<file path="src/rtl/prach_pkg.sv">
// Shared types and sizing for the PRACH channel-pairing stages.
package prach_pkg;

  localparam int NumChannel     = 32;
  localparam int NumChannelUsed = 24;

  typedef logic signed [15:0] sample_t;
  typedef logic [7:0]         chn_t;

  typedef enum logic {
    PH0 = 1'b0,
    PH1 = 1'b1
  } phase_t;

endpackage

</file>
<file path="src/rtl/prach_delay.sv">
// Fixed-depth resettable delay line for control/side-band alignment.
module prach_delay #(
  parameter int WIDTH = 1,
  parameter int DEPTH = 1
) (
  input  logic             clk,
  input  logic             rst,
  input  logic [WIDTH-1:0] d,
  output logic [WIDTH-1:0] q
);

  logic [WIDTH-1:0] pipe [DEPTH];

  always_ff @(posedge clk) begin
    if (rst) begin
      for (int unsigned i = 0; i < DEPTH; i++) pipe[i] <= '0;
    end else begin
      pipe[0] <= d;
      for (int unsigned i = 1; i < DEPTH; i++) pipe[i] <= pipe[i-1];
    end
  end

  assign q = pipe[DEPTH-1];

endmodule

</file>
<file path="src/rtl/prach_sdp_ram.sv">
// Simple dual-port RAM: one write port, one registered read port, no reset.
module prach_sdp_ram #(
  parameter int DEPTH = 32,
  parameter int WIDTH = 16,
  parameter int AW    = (DEPTH > 1) ? $clog2(DEPTH) : 1
) (
  input  logic             clk,
  input  logic             wr_en,
  input  logic [AW-1:0]    wr_addr,
  input  logic [WIDTH-1:0] wr_data,
  input  logic             rd_en,
  input  logic [AW-1:0]    rd_addr,
  output logic [WIDTH-1:0] rd_data
);

  logic [WIDTH-1:0] mem [DEPTH];

  always_ff @(posedge clk) begin
    if (wr_en) mem[wr_addr] <= wr_data;
    if (rd_en) rd_data <= mem[rd_addr];
  end

endmodule

</file>
<file path="src/rtl/prach_hb2_pair.sv">
// HB2 front end: buffers phase-0 TDM samples and emits phase-0/phase-1 pairs
// for the used channels, with TDM sequence checking.
module prach_hb2_pair
  import prach_pkg::*;
#(
  parameter int NUM_CHANNEL      = NumChannel,
  parameter int NUM_CHANNEL_USED = NumChannelUsed,
  parameter int DW               = 16
) (
  input  logic          clk,
  input  logic          rst,
  input  logic [DW-1:0] din_dq,
  input  logic          din_dv,
  input  logic [7:0]    din_chn,
  input  logic          sync_in,
  output logic [DW-1:0] dout_dp1,
  output logic [DW-1:0] dout_dp2,
  output logic          dout_dv,
  output logic [7:0]    dout_chn,
  output logic          sync_out,
  output logic          err_seq
);

  localparam int   AW      = (NUM_CHANNEL > 1) ? $clog2(NUM_CHANNEL) : 1;
  localparam chn_t ChnNum  = chn_t'(NUM_CHANNEL);
  localparam chn_t ChnLast = chn_t'(NUM_CHANNEL - 1);
  localparam chn_t ChnUsed = chn_t'(NUM_CHANNEL_USED);
  localparam int   SW      = 2 + 8 + DW;

  phase_t        phase, phase_nxt;
  chn_t          exp_chn, exp_chn_nxt;
  logic          sync_pending, sync_pending_nxt;
  logic          err_nxt;
  logic          wr_en, rd_en, pair_sync;
  logic [AW-1:0] wr_addr;
  logic [DW-1:0] ram_q;

  always_comb begin
    phase_nxt        = phase;
    exp_chn_nxt      = exp_chn;
    sync_pending_nxt = sync_pending;
    err_nxt          = err_seq;
    wr_en            = 1'b0;
    rd_en            = 1'b0;
    pair_sync        = 1'b0;
    wr_addr          = din_chn[AW-1:0];
    if (din_dv) begin
      if (sync_in) begin
        // A sync beat is phase-0 channel 0 whatever din_chn carries.
        phase_nxt        = PH0;
        exp_chn_nxt      = 8'd1;
        sync_pending_nxt = 1'b1;
        err_nxt          = 1'b0;
        wr_en            = 1'b1;
        wr_addr          = '0;
      end else if (din_chn != exp_chn || din_chn >= ChnNum) begin
        err_nxt = 1'b1;
      end else begin
        exp_chn_nxt = (din_chn == ChnLast) ? '0 : chn_t'(din_chn + 8'd1);
        if (din_chn == ChnLast) phase_nxt = (phase == PH0) ? PH1 : PH0;
        if (phase == PH0) begin
          wr_en = 1'b1;
        end else if (din_chn < ChnUsed) begin
          rd_en = 1'b1;
          if (din_chn == '0 && sync_pending) begin
            pair_sync        = 1'b1;
            sync_pending_nxt = 1'b0;
          end
        end
      end
    end
  end

  always_ff @(posedge clk) begin
    if (rst) begin
      phase        <= PH0;
      exp_chn      <= '0;
      sync_pending <= 1'b0;
      err_seq      <= 1'b0;
    end else begin
      phase        <= phase_nxt;
      exp_chn      <= exp_chn_nxt;
      sync_pending <= sync_pending_nxt;
      err_seq      <= err_nxt;
    end
  end

  prach_sdp_ram #(
    .DEPTH (NUM_CHANNEL),
    .WIDTH (DW),
    .AW    (AW)
  ) u_ram (
    .clk     (clk),
    .wr_en   (wr_en),
    .wr_addr (wr_addr),
    .wr_data (din_dq),
    .rd_en   (rd_en),
    .rd_addr (din_chn[AW-1:0]),
    .rd_data (ram_q)
  );

  logic          s1_sync, s1_dv;
  logic [7:0]    s1_chn;
  logic [DW-1:0] s1_dq;

  // One stage matches the RAM read latency; the output register adds the second.
  prach_delay #(
    .WIDTH (SW),
    .DEPTH (1)
  ) u_align (
    .clk (clk),
    .rst (rst),
    .d   ({pair_sync, rd_en, din_chn, din_dq}),
    .q   ({s1_sync, s1_dv, s1_chn, s1_dq})
  );

  always_ff @(posedge clk) begin
    if (rst) begin
      dout_dv  <= 1'b0;
      sync_out <= 1'b0;
      dout_dp1 <= '0;
      dout_dp2 <= '0;
      dout_chn <= '0;
    end else begin
      dout_dv  <= s1_dv;
      sync_out <= s1_dv & s1_sync;
      if (s1_dv) begin
        dout_dp1 <= ram_q;
        dout_dp2 <= s1_dq;
        dout_chn <= s1_chn;
      end
    end
  end

endmodule

</file>
<file path="config.mk">
export PLATFORM = asap7
export DESIGN_NAME = prach_hb2_pair
export DESIGN_NICKNAME = d
export VERILOG_FILES = /design/src/rtl/prach_pkg.sv /design/src/rtl/prach_delay.sv /design/src/rtl/prach_sdp_ram.sv /design/src/rtl/prach_hb2_pair.sv
export SDC_FILE = /design/constraint.sdc
export NUM_CORES = 1
export LEC_CHECK = 0
export BUFFER_PORTS_ARGS = -buffer_cell BUFx4_ASAP7_75t_R
export CORE_ASPECT_RATIO = 1.25
export CORE_MARGIN = 1
export CORE_UTILIZATION = 45
export CORNER = TC
export CTS_BUF_LIST = BUFx8_ASAP7_75t_R
export DETAILED_ROUTE_END_ITERATION = 10
export GPL_TIMING_DRIVEN = 0
export PLACE_DENSITY = 0.71
export SLEW_MARGIN = 20
export SYNTH_ARGS = -nofsm -noshare
export SYNTH_HDL_FRONTEND = slang
export SYNTH_SLANG_ARGS = --single-unit
</file>
<file path="constraint.sdc">
# times in ps, capacitances in fF
create_clock -name clk -period 475 [get_ports clk]
set_input_delay 71.25 -clock clk [delete_from_list [all_inputs] [get_ports clk]]
set_output_delay 71.25 -clock clk [all_outputs]
set_load 0.5 [all_outputs]
</file>
==> results.yml, run 1 <==
outcome:
  outcome: "completed"
die:
  die_w_um: 28.73
  ios: 71
  die-height_um: 35.41
  core_um2: 885.9
  die_area_um2: 1017
  num_rows: 123
  start_util: 0.4535
critical_path:
  cp-start-kind: "flop"
  crit_type: "flop to flop"
  crit_end: "u_ram.mem[3][8]$_DFFE_PP_"
  crit_path_start: "exp_chn[1]$_SDFFE_PP0P_"
  cp_slowest_cell: "DFFHQNx1"
  crit_top_cell: "BUFx6f"
  timing.rr.start: "exp_chn[1]$_SDFFE_PP0P_"
  critPathMaxStageDelay_ps: 63
  cp_cell_sequence: "XNOR2x2 -> OR5x1 -> OR4x1 -> BUFx6f -> BUFx6f -> OR4x2 -> BUFx6f -> NAND2x1 -> OA21x2"
  r2r_cells: 9
  critPathCaptureType: "flop"
  arrival_ps: 475
  worstPathRequired_ps: 553
  worstPathMaxFanout: 10
  reg2reg_slack_ps: 77
  reg2reg_to: "u_ram.mem[3][8]$_DFFE_PP_"
detailed_routing:
  wl_m2_um: 3824
  drt-pass1-iter-count: 5
  drt_iter0_drc: 565
  vias_per_cell: 7.895
  routed.top_layer: "M5"
  vias: 28820
  ant_nets: 0
  wl_um: 10950
  drc: 0
  dr_wl_m3_um: 5514
  m4_length_um: 1149
  wl_per_cell_um: 2.999
synthesis:
  synth-seq-cells: 607
  ys_warn_count: 1
  yosysSeqAreaShare: 0.4405
  syn_nets: 3175
  syn_avg_cell_area_um2: 0.1277
  synth_cell_types: 31
  netlist_instances: 3147
  synth.cell_area_um2: 401.8
sta:
  final.setup.tns_ps: 0
  hold_viol_final: 0
  finalWorstSetupSlack_ps: 77.38
  worst_clock_skew_ps: 7.914
  layout_worst_path_cycle_share: 0.8371
  worst_pin_slew_ps: 92.53
  fmax_ghz: 2.515
  rsz0062_at_grt: "false"
  hold-worst-slack_ps: 5.805
  fin_crit_ps: 397.6
  drv_slew: 0
  setup_viol_count_final: 0
  max_slew_margin: 0.7108
layout:
  layout.core_utilization: 0.4911
  area_growth_pct: 8.277
  instances_no_fill: 3650
  layout.nets: 3317
  antenna_cells: 0
  drive_gt1_frac: 0.3357
global_route:
  grt_pass1_vias: 24690
  grt_usage: 0.1254
  grt_pass1_wl_um: 15430
  grt_overflow: 0
  grt_max_degree: 13
place:
  place_congestion: 0.6469
  dp_slack_ps: 27.18
  dp_hpwl_um: 7971
  dpl.cell_count: 3523
  portBuffers: 68
clock_network:
  clkTransAtPathRegs_ps: 16
  cts-root-buf: "BUFx8"
  numCtsBuffers: 71
  clkSinkCount: 607
  ctsResizeCount: 0
  postCtsSetupBuffers: 0
  clockBufferDepth: 3
  clk_latency_ps: 94
  cts_tree: "done"
  htree_levels: 3
pwr:
  ir_worst_vdd_uv: 3290
  p_leak_nw: 399.8
  p_per_area_nw_per_um2: 8314
min_path:
  hold_path_class: "input port to flop"
flow_run:
  cap_violations: 0
## sequential cells by signal, summed over array words and instances, names as in the netlist
register	cells
dout_chn	8
dout_dp1	16
dout_dp2	16
dout_dv	1
err_seq	1
exp_chn	8
phase	1
sync_out	1
sync_pending	1
u_align.pipe	26
u_ram.mem	512
u_ram.rd_data	16
## cell usage in the layout (no fill, tap or decap), types with 4 or more instances in the layout
master    count
DFFHQNx1    607
AND3x1       20
INVx3         4
BUFx4        68
AOI21x1       4
OR2x2        33
AO222x2      13
NOR2x1      326
OR4x1        46
AO21x1      351
OA21x2      311
OR3x1        47
AOI221x1      7
BUFx8        87
AND2x2       63
OAI21x1      29
BUFx3        39
BUFx6f       14
XNOR2x2       6
BUFx2       227
OR4x2         4
INVx1       314
NAND2x1     429
OA22x2        7
INVx2         8
OAI22x1      12
AND4x1       16
OA211x2     233
## kinds of logic (layout without fill, tap and decap cells)
kind of cell / after synthesis / in the layout / share of synthesized area
buffers and inverters: 568 / 763 / 0.08604
flip-flops: 607 / 607 / 0.4405
AND/OR/NAND/NOR: 988 / 988 / 0.2180
XOR/XNOR: 11 / 11 / 0.004463
AO/OA/AOI/OAI: 973 / 973 / 0.2509
## stage by stage
| stage | total power [mW] | instance area [um2] |
|---|---|---|
| 2_1_floorplan | 2.368 | 401.8 |
| 3_3_place_gp | 2.464 | 417.7 |
| 3_5_place_dp | 2.466 | 417.7 |
| 4_1_cts | 3.613 | 435.1 |
| 5_1_grt | 3.694 | 435.1 |
| 6_report | 3.617 | 435.1 |
## report_power, final
group,total (mW),internal [mW],leakage (nW),switching [mW]
registers,1.86,1.75,133,0.109
clock network,1.19,0.636,22.4,0.552
logic,0.566,0.304,245,0.262
total,3.62,2.69,400,0.922
## worst min path at each step
stage                                        start                              to  depth (start not counted)
finish                                  din_chn[5]  u_align.pipe[0][21]$_SDFF_PP0_                          2
global route                            din_chn[5]  u_align.pipe[0][21]$_SDFF_PP0_                          2
CTS                                     din_chn[5]  u_align.pipe[0][21]$_SDFF_PP0_                          2
detailed placement  u_align.pipe[0][25]$_SDFF_PP0_             sync_out$_SDFF_PP0_                          2
global placement    u_align.pipe[0][25]$_SDFF_PP0_             sync_out$_SDFF_PP0_                          2
floorplan           u_align.pipe[0][25]$_SDFF_PP0_             sync_out$_SDFF_PP0_                          2
## metal layers
metal	up-vias	track usage
M3	1846	0.2671
M6	0	0
M1	10700	-
M4	244	0.02480
M2	16030	0.2772
M5	0	0.03935
M7	-	0
## final cells by class
cell class / instances / area (um2)
plain buffers: 279 / 21.93
clock buffers: 87 / 15.22
clock inverters: 39 / 2.041
fillers: 4560 / 450.9
inverters: 289 / 12.64
multi-input cells: 1972 / 190.2
flip-flops and latches: 607 / 177.0
well taps: 308 / 8.981
repair buffers: 69 / 7.013
## critical path: cells and delay by family (launching register included)
kind / cells / cell delay, ps
buffers and inverters: 3 / 81
AOI/OAI and AO/OA: 1 / 23
xor gates and xnor gates: 1 / 40
DFF: 1 / 63
and+or+nand+nor: 4 / 168
## repair_timing
action                                 CTS  global route
setup endpoints to repair                0             0
hold buffers                             1             0
endpoints found under the hold margin    4             0
## synth_stat cells
cell | n | area [um2]
OR5x1 | 1 | 0.1166
AOI22x1 | 3 | 0.4374
NOR2x1 | 326 | 28.52
AOI21x1 | 4 | 0.4666
OA22x2 | 7 | 1.021
DFFHQNx1 | 607 | 177.0
AO221x1 | 3 | 0.4374
OAI21x1 | 29 | 3.383
AOI221x1 | 7 | 1.429
OA21x2 | 311 | 31.74
OA211x2 | 233 | 27.18
AND2x2 | 63 | 5.511
AO222x2 | 13 | 2.274
OR4x2 | 4 | 0.4666
AND5x1 | 2 | 0.2333
OR2x2 | 33 | 2.887
BUFx2 | 226 | 16.48
BUFx3 | 39 | 3.412
INVx1 | 289 | 12.64
OR4x1 | 46 | 4.695
XOR2x2 | 3 | 0.4811
NOR3x1 | 1 | 0.1604
BUFx6f | 14 | 2.041
XNOR2x2 | 6 | 0.9623
OR3x1 | 47 | 4.112
NAND2x1 | 429 | 37.53
AND4x1 | 16 | 1.633
XNOR2x1 | 2 | 0.3499
AND3x1 | 20 | 1.750
AO21x1 | 351 | 30.71
OAI22x1 | 12 | 1.750
No activity file was read; power rests on OpenSTA's default activity.
==> inputs of run 2 (changes only) <==
--- a/config.mk
+++ b/config.mk
@@ -13,7 +13,7 @@
 export CTS_BUF_LIST = BUFx8_ASAP7_75t_R
 export DETAILED_ROUTE_END_ITERATION = 10
 export GPL_TIMING_DRIVEN = 0
-export PLACE_DENSITY = 0.71
+export PLACE_DENSITY = 0.73
 export SLEW_MARGIN = 20
 export SYNTH_ARGS = -nofsm -noshare
 export SYNTH_HDL_FRONTEND = slang
==> constraint.sdc (replaced) <==
# times in ps, capacitances in fF
create_clock -name clk -period 356 [get_ports clk]
set_input_delay 53.4 -clock clk [delete_from_list [all_inputs] [get_ports clk]]
set_output_delay 53.4 -clock clk [all_outputs]
set_load 0.5 [all_outputs]
==> run 2 against run 1 <==
Net effect:
- the flow now finishes with violations (setup timing)
- clock power is 29% higher
- cell area is 3.8% higher
- worst setup slack worse by 100 ps
- clock skew is 0.71 ps higher
- critical endpoint is now u_ram.mem[3][12]$_DFFE_PP_
==> results.yml, run 2 (synthesized netlist as in run 1, its figures left out) <==
outcome:
  outcome: "finished, violations left"
  violations: "setup timing"
die:
  die_w_um: 28.73
  start_util: 0.4535
  die-height_um: 35.41
  ios: 71
  die_area_um2: 1017
  core_um2: 885.9
  num_rows: 123
critical_path:
  reg2reg_slack_ps: -22
  cp_cell_sequence: "XNOR2x2 -> OR5x1 -> OR4x1 -> BUFx6f -> BUFx12f -> OR4x2 -> BUFx6f -> NAND2x1 -> OA21x2"
  crit_top_cell: "BUFx6f"
  cp_slowest_cell: "OR4x2"
  worstPathRequired_ps: 433
  worstPathMaxFanout: 7
  cp-start-kind: "flop"
  critPathMaxStageDelay_ps: 61
  crit_type: "flop to flop"
  critPathCaptureType: "flop"
  arrival_ps: 455
sta:
  setup_viol_count_final: 181
  worst_clock_skew_ps: 8.622
  fmax_ghz: 2.645
  rsz0062_at_grt: "true"
  hold_viol_final: 0
  layout_worst_path_cycle_share: 1.062
  worst_pin_slew_ps: 95.12
  final.setup.tns_ps: -1957
  max_slew_margin: 0.7028
  fin_crit_ps: 378.1
  finalWorstSetupSlack_ps: -22.14
  drv_slew: 0
place:
  dpl.cell_count: 3523
  place_congestion: 0.6387
  dp_hpwl_um: 7906
  dp_slack_ps: -75.59
  portBuffers: 68
pwr:
  p_leak_nw: 439.9
  ir_worst_vdd_uv: 4369
  p_per_area_nw_per_um2: 10590
  power_mw: 4.782
min_path:
  hold_path_class: "input port to flop"
detailed_routing:
  drt-pass1-iter-count: 4
  ant_nets: 0
  vias_per_cell: 7.891
  wl_m2_um: 3824
  wl_per_cell_um: 2.989
  drt_iter0_drc: 694
  dr_wl_m3_um: 5566
  m4_length_um: 1191
  wl_um: 11140
  vias: 29420
  drc: 0
layout:
  layout_commonest_cell: "DFFHQNx1"
  area_growth_pct: 12.42
  largest_reg_flops: 512
  most-common-layout-cells: "607 x DFFHQNx1, 350 x AO21x1, 343 x NAND2x1"
  instances_no_fill: 3728
  drive_gt1_frac: 0.3833
  layout.core_utilization: 0.5099
  reg_top3: "u_ram.mem (512), u_align.pipe (26)"
  layout.nets: 3403
  antenna_cells: 0
  top_register: "u_ram.mem"
global_route:
  m2_usage: 0.2784
  m3_usage: 0.2643
  grt_usage: 0.1260
  grt_pass1_wl_um: 15580
  grt_pass1_vias: 25100
  grt-busiest-layer: "M2"
  grt_overflow: 0
  grt_use_m4: 0.02431
  grt_max_degree: 17
clock_network:
  numCtsBuffers: 70
  cts-root-buf: "BUFx8"
  htree_levels: 3
  clk_latency_ps: 93
  cts_tree: "done"
  clkTransAtPathRegs_ps: 16
  clockBufferDepth: 3
  clkSinkCount: 607
flow_run:
  cap_violations: 0
-- run 2: changes by cell type in the layout (fill, tap and decap cells not counted), sizes merged --
cell  before  now
INV      328  323
BUF      435  518
-- run 2: repair_timing --
| action | CTS | global route |
|---|---|---|
| endpoints found under the setup margin | 426 | 445 |
| hold buffers | 22 | 0 |
| gates cloned | 15 | 16 |
| pin swaps | 14 | 23 |
| setup buffers | 24 | 19 |
| gates resized for setup | 139 | 174 |
| hold endpoints to repair | 55 | 0 |
-- run 2: path summary, 6_finish.rpt --
kind,end,depth (start not counted),from
setup / recovery,u_ram.mem[3][12]$_DFFE_PP_,9,exp_chn[1]$_SDFFE_PP0P_
hold / removal,u_align.pipe[0][21]$_SDFF_PP0_,3,din_chn[5]
setup reg to reg,u_ram.mem[3][12]$_DFFE_PP_,9,exp_chn[1]$_SDFFE_PP0P_
hold reg to reg,sync_out$_SDFF_PP0_,2,u_align.pipe[0][25]$_SDFF_PP0_
-- run 2: through the flow --
step,cell area [um2],hold WS [ps]
2_1_floorplan,401.9,55.64
3_3_place_gp,417.8,56.50
5_1_grt,451.7,0.3544
4_1_cts,441.4,0.3652
6_report,451.7,6.930
3_5_place_dp,417.8,56.62
-- run 2: power by group --
part | total (mW) | switching (mW) | internal [mW]
clock | 1.53 | 0.724 | 0.807
sequential | 2.49 | 0.147 | 2.34
combinational | 0.764 | 0.352 | 0.412
total | 4.78 | 1.22 | 3.56
-- run 2: critical path, delay by kind of cell (launching register included) --
kind / cells / cell delay, ps
and+or+nand+nor: 4 / 161
xor gates and xnor gates: 1 / 38
DFF: 1 / 57
AOI/OAI and AO/OA: 1 / 23
buffers and inverters: 3 / 74
-- run 2: cell type report --
| cell class | instances | area (um2) |
|---|---|---|
| fill | 4462 | 434.2 |
| clock inverter | 34 | 1.662 |
| buffer | 271 | 24.51 |
| timing repair buffer | 164 | 16.53 |
| inverter | 289 | 12.64 |
| tap | 308 | 8.981 |
| multi-input combinational | 1972 | 195.8 |
| clock buffer | 83 | 14.52 |
| sequential | 607 | 177.0 |
-- run 2: routing by layer --
layer,vias up,part of all wire
M1,10870,-
M2,16250,0.34
M3,2059,0.50
M4,242,0.11
M5,2,0.049
M6,2,0
M7,-,0.00090
==> inputs of run 3 (changes only) <==
--- a/config.mk
+++ b/config.mk
@@ -5,8 +5,9 @@
 export SDC_FILE = /design/constraint.sdc
 export NUM_CORES = 1
 export LEC_CHECK = 0
+export ABC_AREA = 1
 export BUFFER_PORTS_ARGS = -buffer_cell BUFx4_ASAP7_75t_R
-export CORE_ASPECT_RATIO = 1.25
+export CORE_ASPECT_RATIO = 1.75
 export CORE_MARGIN = 1
 export CORE_UTILIZATION = 45
 export CORNER = TC
@@ -14,6 +15,7 @@
 export DETAILED_ROUTE_END_ITERATION = 10
 export GPL_TIMING_DRIVEN = 0
 export PLACE_DENSITY = 0.73
+export SETUP_SLACK_MARGIN = 50.0
 export SLEW_MARGIN = 20
 export SYNTH_ARGS = -nofsm -noshare
 export SYNTH_HDL_FRONTEND = slang
==> run 3 against run 2 <==
Net effect:
- synthesized cell count grew 26%
- worst setup slack improved by 42 ps
- cell count increased by 24%
- wire length is 29% higher
- register-to-register slack better by 42 ps
- flip-flop and latch count did not move
- synthesized area up 28%
- the run now ends clean
- largest cell class unchanged
- first-iteration DRC count down 14%
- via count is 20% higher
==> results.yml, run 3 <==
critical_path:
  arrival_ps: 416
  worstPathMaxFanout: 10
  crit_type: "flop to flop"
  cp-start-kind: "flop"
  worstPathRequired_ps: 437
  critPathCaptureType: "flop"
detailed_routing:
  vias_per_cell: 7.624
  drt-pass1-iter-count: 5
  wl_um: 14350
  ant_nets: 0
  drc: 0
  m4_length_um: 961
  vias: 35180
  drt_iter0_drc: 599
  wl_per_cell_um: 3.109
  wl_m2_um: 4170
  dr_wl_m3_um: 8318
layout:
  fin_area_um2: 562.7
  area_growth_pct: 9.830
  most-common-layout-cells: "607 x DFFHQNx1, 517 x NAND2x1, 497 x NAND3x1"
  largest_reg_flops: 512
  layout.nets: 4186
  reg_top3: "u_ram.mem (512), u_align.pipe (26)"
  layout_commonest_cell: "DFFHQNx1"
  antenna_cells: 0
  layout.core_utilization: 0.4966
  instances_no_fill: 4615
  drive_gt1_frac: 0.1661
  top_register: "u_ram.mem"
synthesis:
  synth_comb_area_leader: "simple AND/OR/NAND/NOR gates"
  async_reset_ff_frac: 0
  yosysSeqAreaShare: 0.3455
  syn_avg_cell_area_um2: 0.1289
  yosys-top-cells-area: "DFFHQNx1 35%, NAND3x1 16%, NAND2x1 9.0%, OAI21x1 7.9%, NOR2x1 6.6%"
  netlist_instances: 3974
  synth_compound_area_frac: 0.2244
  ys_warn_count: 1
  synth_ff_type: "DFFHQNx1"
  synthXorXnorAreaFrac: 0.002504
  synth_cell_types: 31
  synth-seq-cells: 607
  yosysMostFrequentCell: "DFFHQNx1"
  synth_top_area_cell: "DFFHQNx1"
  synth-simple-area-share: 0.3258
  synth_top_area_share: 0.3455
  synth_common_cells: "607 x DFFHQNx1, 528 x NAND2x1, 499 x NAND3x1"
  synth.cell_area_um2: 512.3
  synthAdderAreaFrac: 0
  syn_nets: 4002
pwr:
  ir_worst_vdd_uv: 3695
  p_per_area_nw_per_um2: 8956
  p_leak_nw: 488.8
  p_int_mw: 3.537
  comb_power_share: 0.198
  switching_share: 0.2979
  p_switching_mw: 1.501
  p_clk_frac: 0.308
  pwr-share-seq: 0.494
sta:
  worst_clock_skew_ps: 6.638
  fin_crit_ps: 335.7
  hold_viol_final: 0
  rsz0062_at_grt: "true"
  setup_viol_count_final: 0
  drv_slew: 0
  fmax_ghz: 2.979
  max_slew_margin: 0.5500
  layout_worst_path_cycle_share: 0.9430
  worst_pin_slew_ps: 144.0
  final.setup.tns_ps: 0
die:
  die_w_um: 27.51
  ios: 71
  num_rows: 165
  start_util: 0.4521
  die_area_um2: 1283
  core_um2: 1133
  die-height_um: 46.63
clock_network:
  clkTransAtPathRegs_ps: 18
  cts_tree: "done"
  clk_latency_ps: 97
  cts-root-buf: "BUFx8"
  clkSinkCount: 607
  numCtsBuffers: 67
  htree_levels: 3
  clockBufferDepth: 3
place:
  portBuffers: 49
  postPlaceCellArea_um2: 532.0
  dpl.cell_count: 4436
  place_congestion: 0.6670
  dp_hpwl_um: 11020
global_route:
  grt_pass1_wl_um: 20000
  grt_max_degree: 13
  grt_overflow: 0
  grt_usage: 0.1318
  grt_pass1_vias: 31520
flow_run:
  cap_violations: 0
min_path:
  hold_path_class: "input port to flop"
outcome:
  outcome: "completed"
==> run 3: changes by cell type after synthesis, moves of 46 or more <==
cell / delta
NAND3x1: +499
OAI21x1: +317
OA21x2: -277
OA211x2: -232
AOI21x1: +189
INVx1: +167
AOI22x1: +125
NAND2x1: +99
BUFx2: +61
NOR2x1: +61
OR4x1: -46
==> run 3: worst paths after layout <==
check                                          startpoint                             end  slack [ps]  cells after the start
worst min register to register  dout_dp2[12]$_SDFFE_PP0P_       dout_dp2[12]$_SDFFE_PP0P_          52                      1
worst min-delay path                           din_chn[3]  u_align.pipe[0][19]$_SDFF_PP0_           8                      4
worst max register to register    exp_chn[4]$_SDFFE_PP0P_      u_ram.mem[17][4]$_DFFE_PP_          20                     10
worst max-delay path              exp_chn[4]$_SDFFE_PP0P_      u_ram.mem[17][4]$_DFFE_PP_          20                     10
==> run 3: worst max-delay path, stage by stage (launching register included) <==
cell and delay, ps:
DFFHQNx1 59, XOR2x2 40, NAND2x1 11, NOR2x1 24
NAND3x2 20, OAI21x1 27, BUFx6f 31, BUFx10 34
BUFx12f 27, NAND3x1 12, NAND2x1 18
==> run 3: metrics by stage <==
step                hold slack, ps  setup slack (ps)  power (mW)
CTS                         0.5758             23.27       5.010
global placement             51.75            -85.12       3.501
finish                       7.901             20.31       5.039
detailed placement           51.90            -86.76       3.511
floorplan                    50.43             37.20       3.348
global route                 1.957             16.88       5.139
==> run 3: metal layers <==
metal / vias up / part of all wire / GRT usage
M1: 13180 / - / -
M2: 19760 / 0.29 / 0.2307
M3: 1840 / 0.58 / 0.3245
M4: 389 / 0.067 / 0.02101
M5: 6 / 0.060 / 0.05270
M6: 6 / 0.000070 / 0
M7: - / 0.0026 / 0.002672
==> run 3: what timing repair did <==
| action | in CTS | in global routing |
|---|---|---|
| endpoints found under the hold margin | 44 | 1 |
| setup buffers | 20 | 14 |
| setup endpoints to repair | 519 | 521 |
| pin swaps | 16 | 26 |
| gates cloned | 7 | 2 |
| hold buffers | 22 | 1 |
| gates resized for setup | 76 | 121 |
==> run 3: kinds of logic after synthesis <==
logic type                after synthesis
xor gates and xnor gates                8
AOI/OAI and AO/OA                    1043
buffers and inverters                 844
and+or+nand+nor                      1472
DFF                                   607
==> run 3: power groups by stage <==
stage | clock network [mW] | logic, mW | registers, mW
floorplan | 0 | 0.811 | 2.54
global placement | 0 | 0.946 | 2.55
detailed placement | 0 | 0.953 | 2.56
CTS | 1.55 | 0.970 | 2.49
global route | 1.61 | 1.03 | 2.50
finish | 1.55 | 0.996 | 2.49
==> run 3: cell type report <==
class	count	area, um2
fillers	5728	570.4
multi-input cells	2523	284.2
flip-flops and latches	607	177.0
plain buffers	382	40.58
inverters	462	20.37
clock buffers	83	14.52
repair buffers	115	12.39
well taps	413	12.04
clock inverters	30	1.604
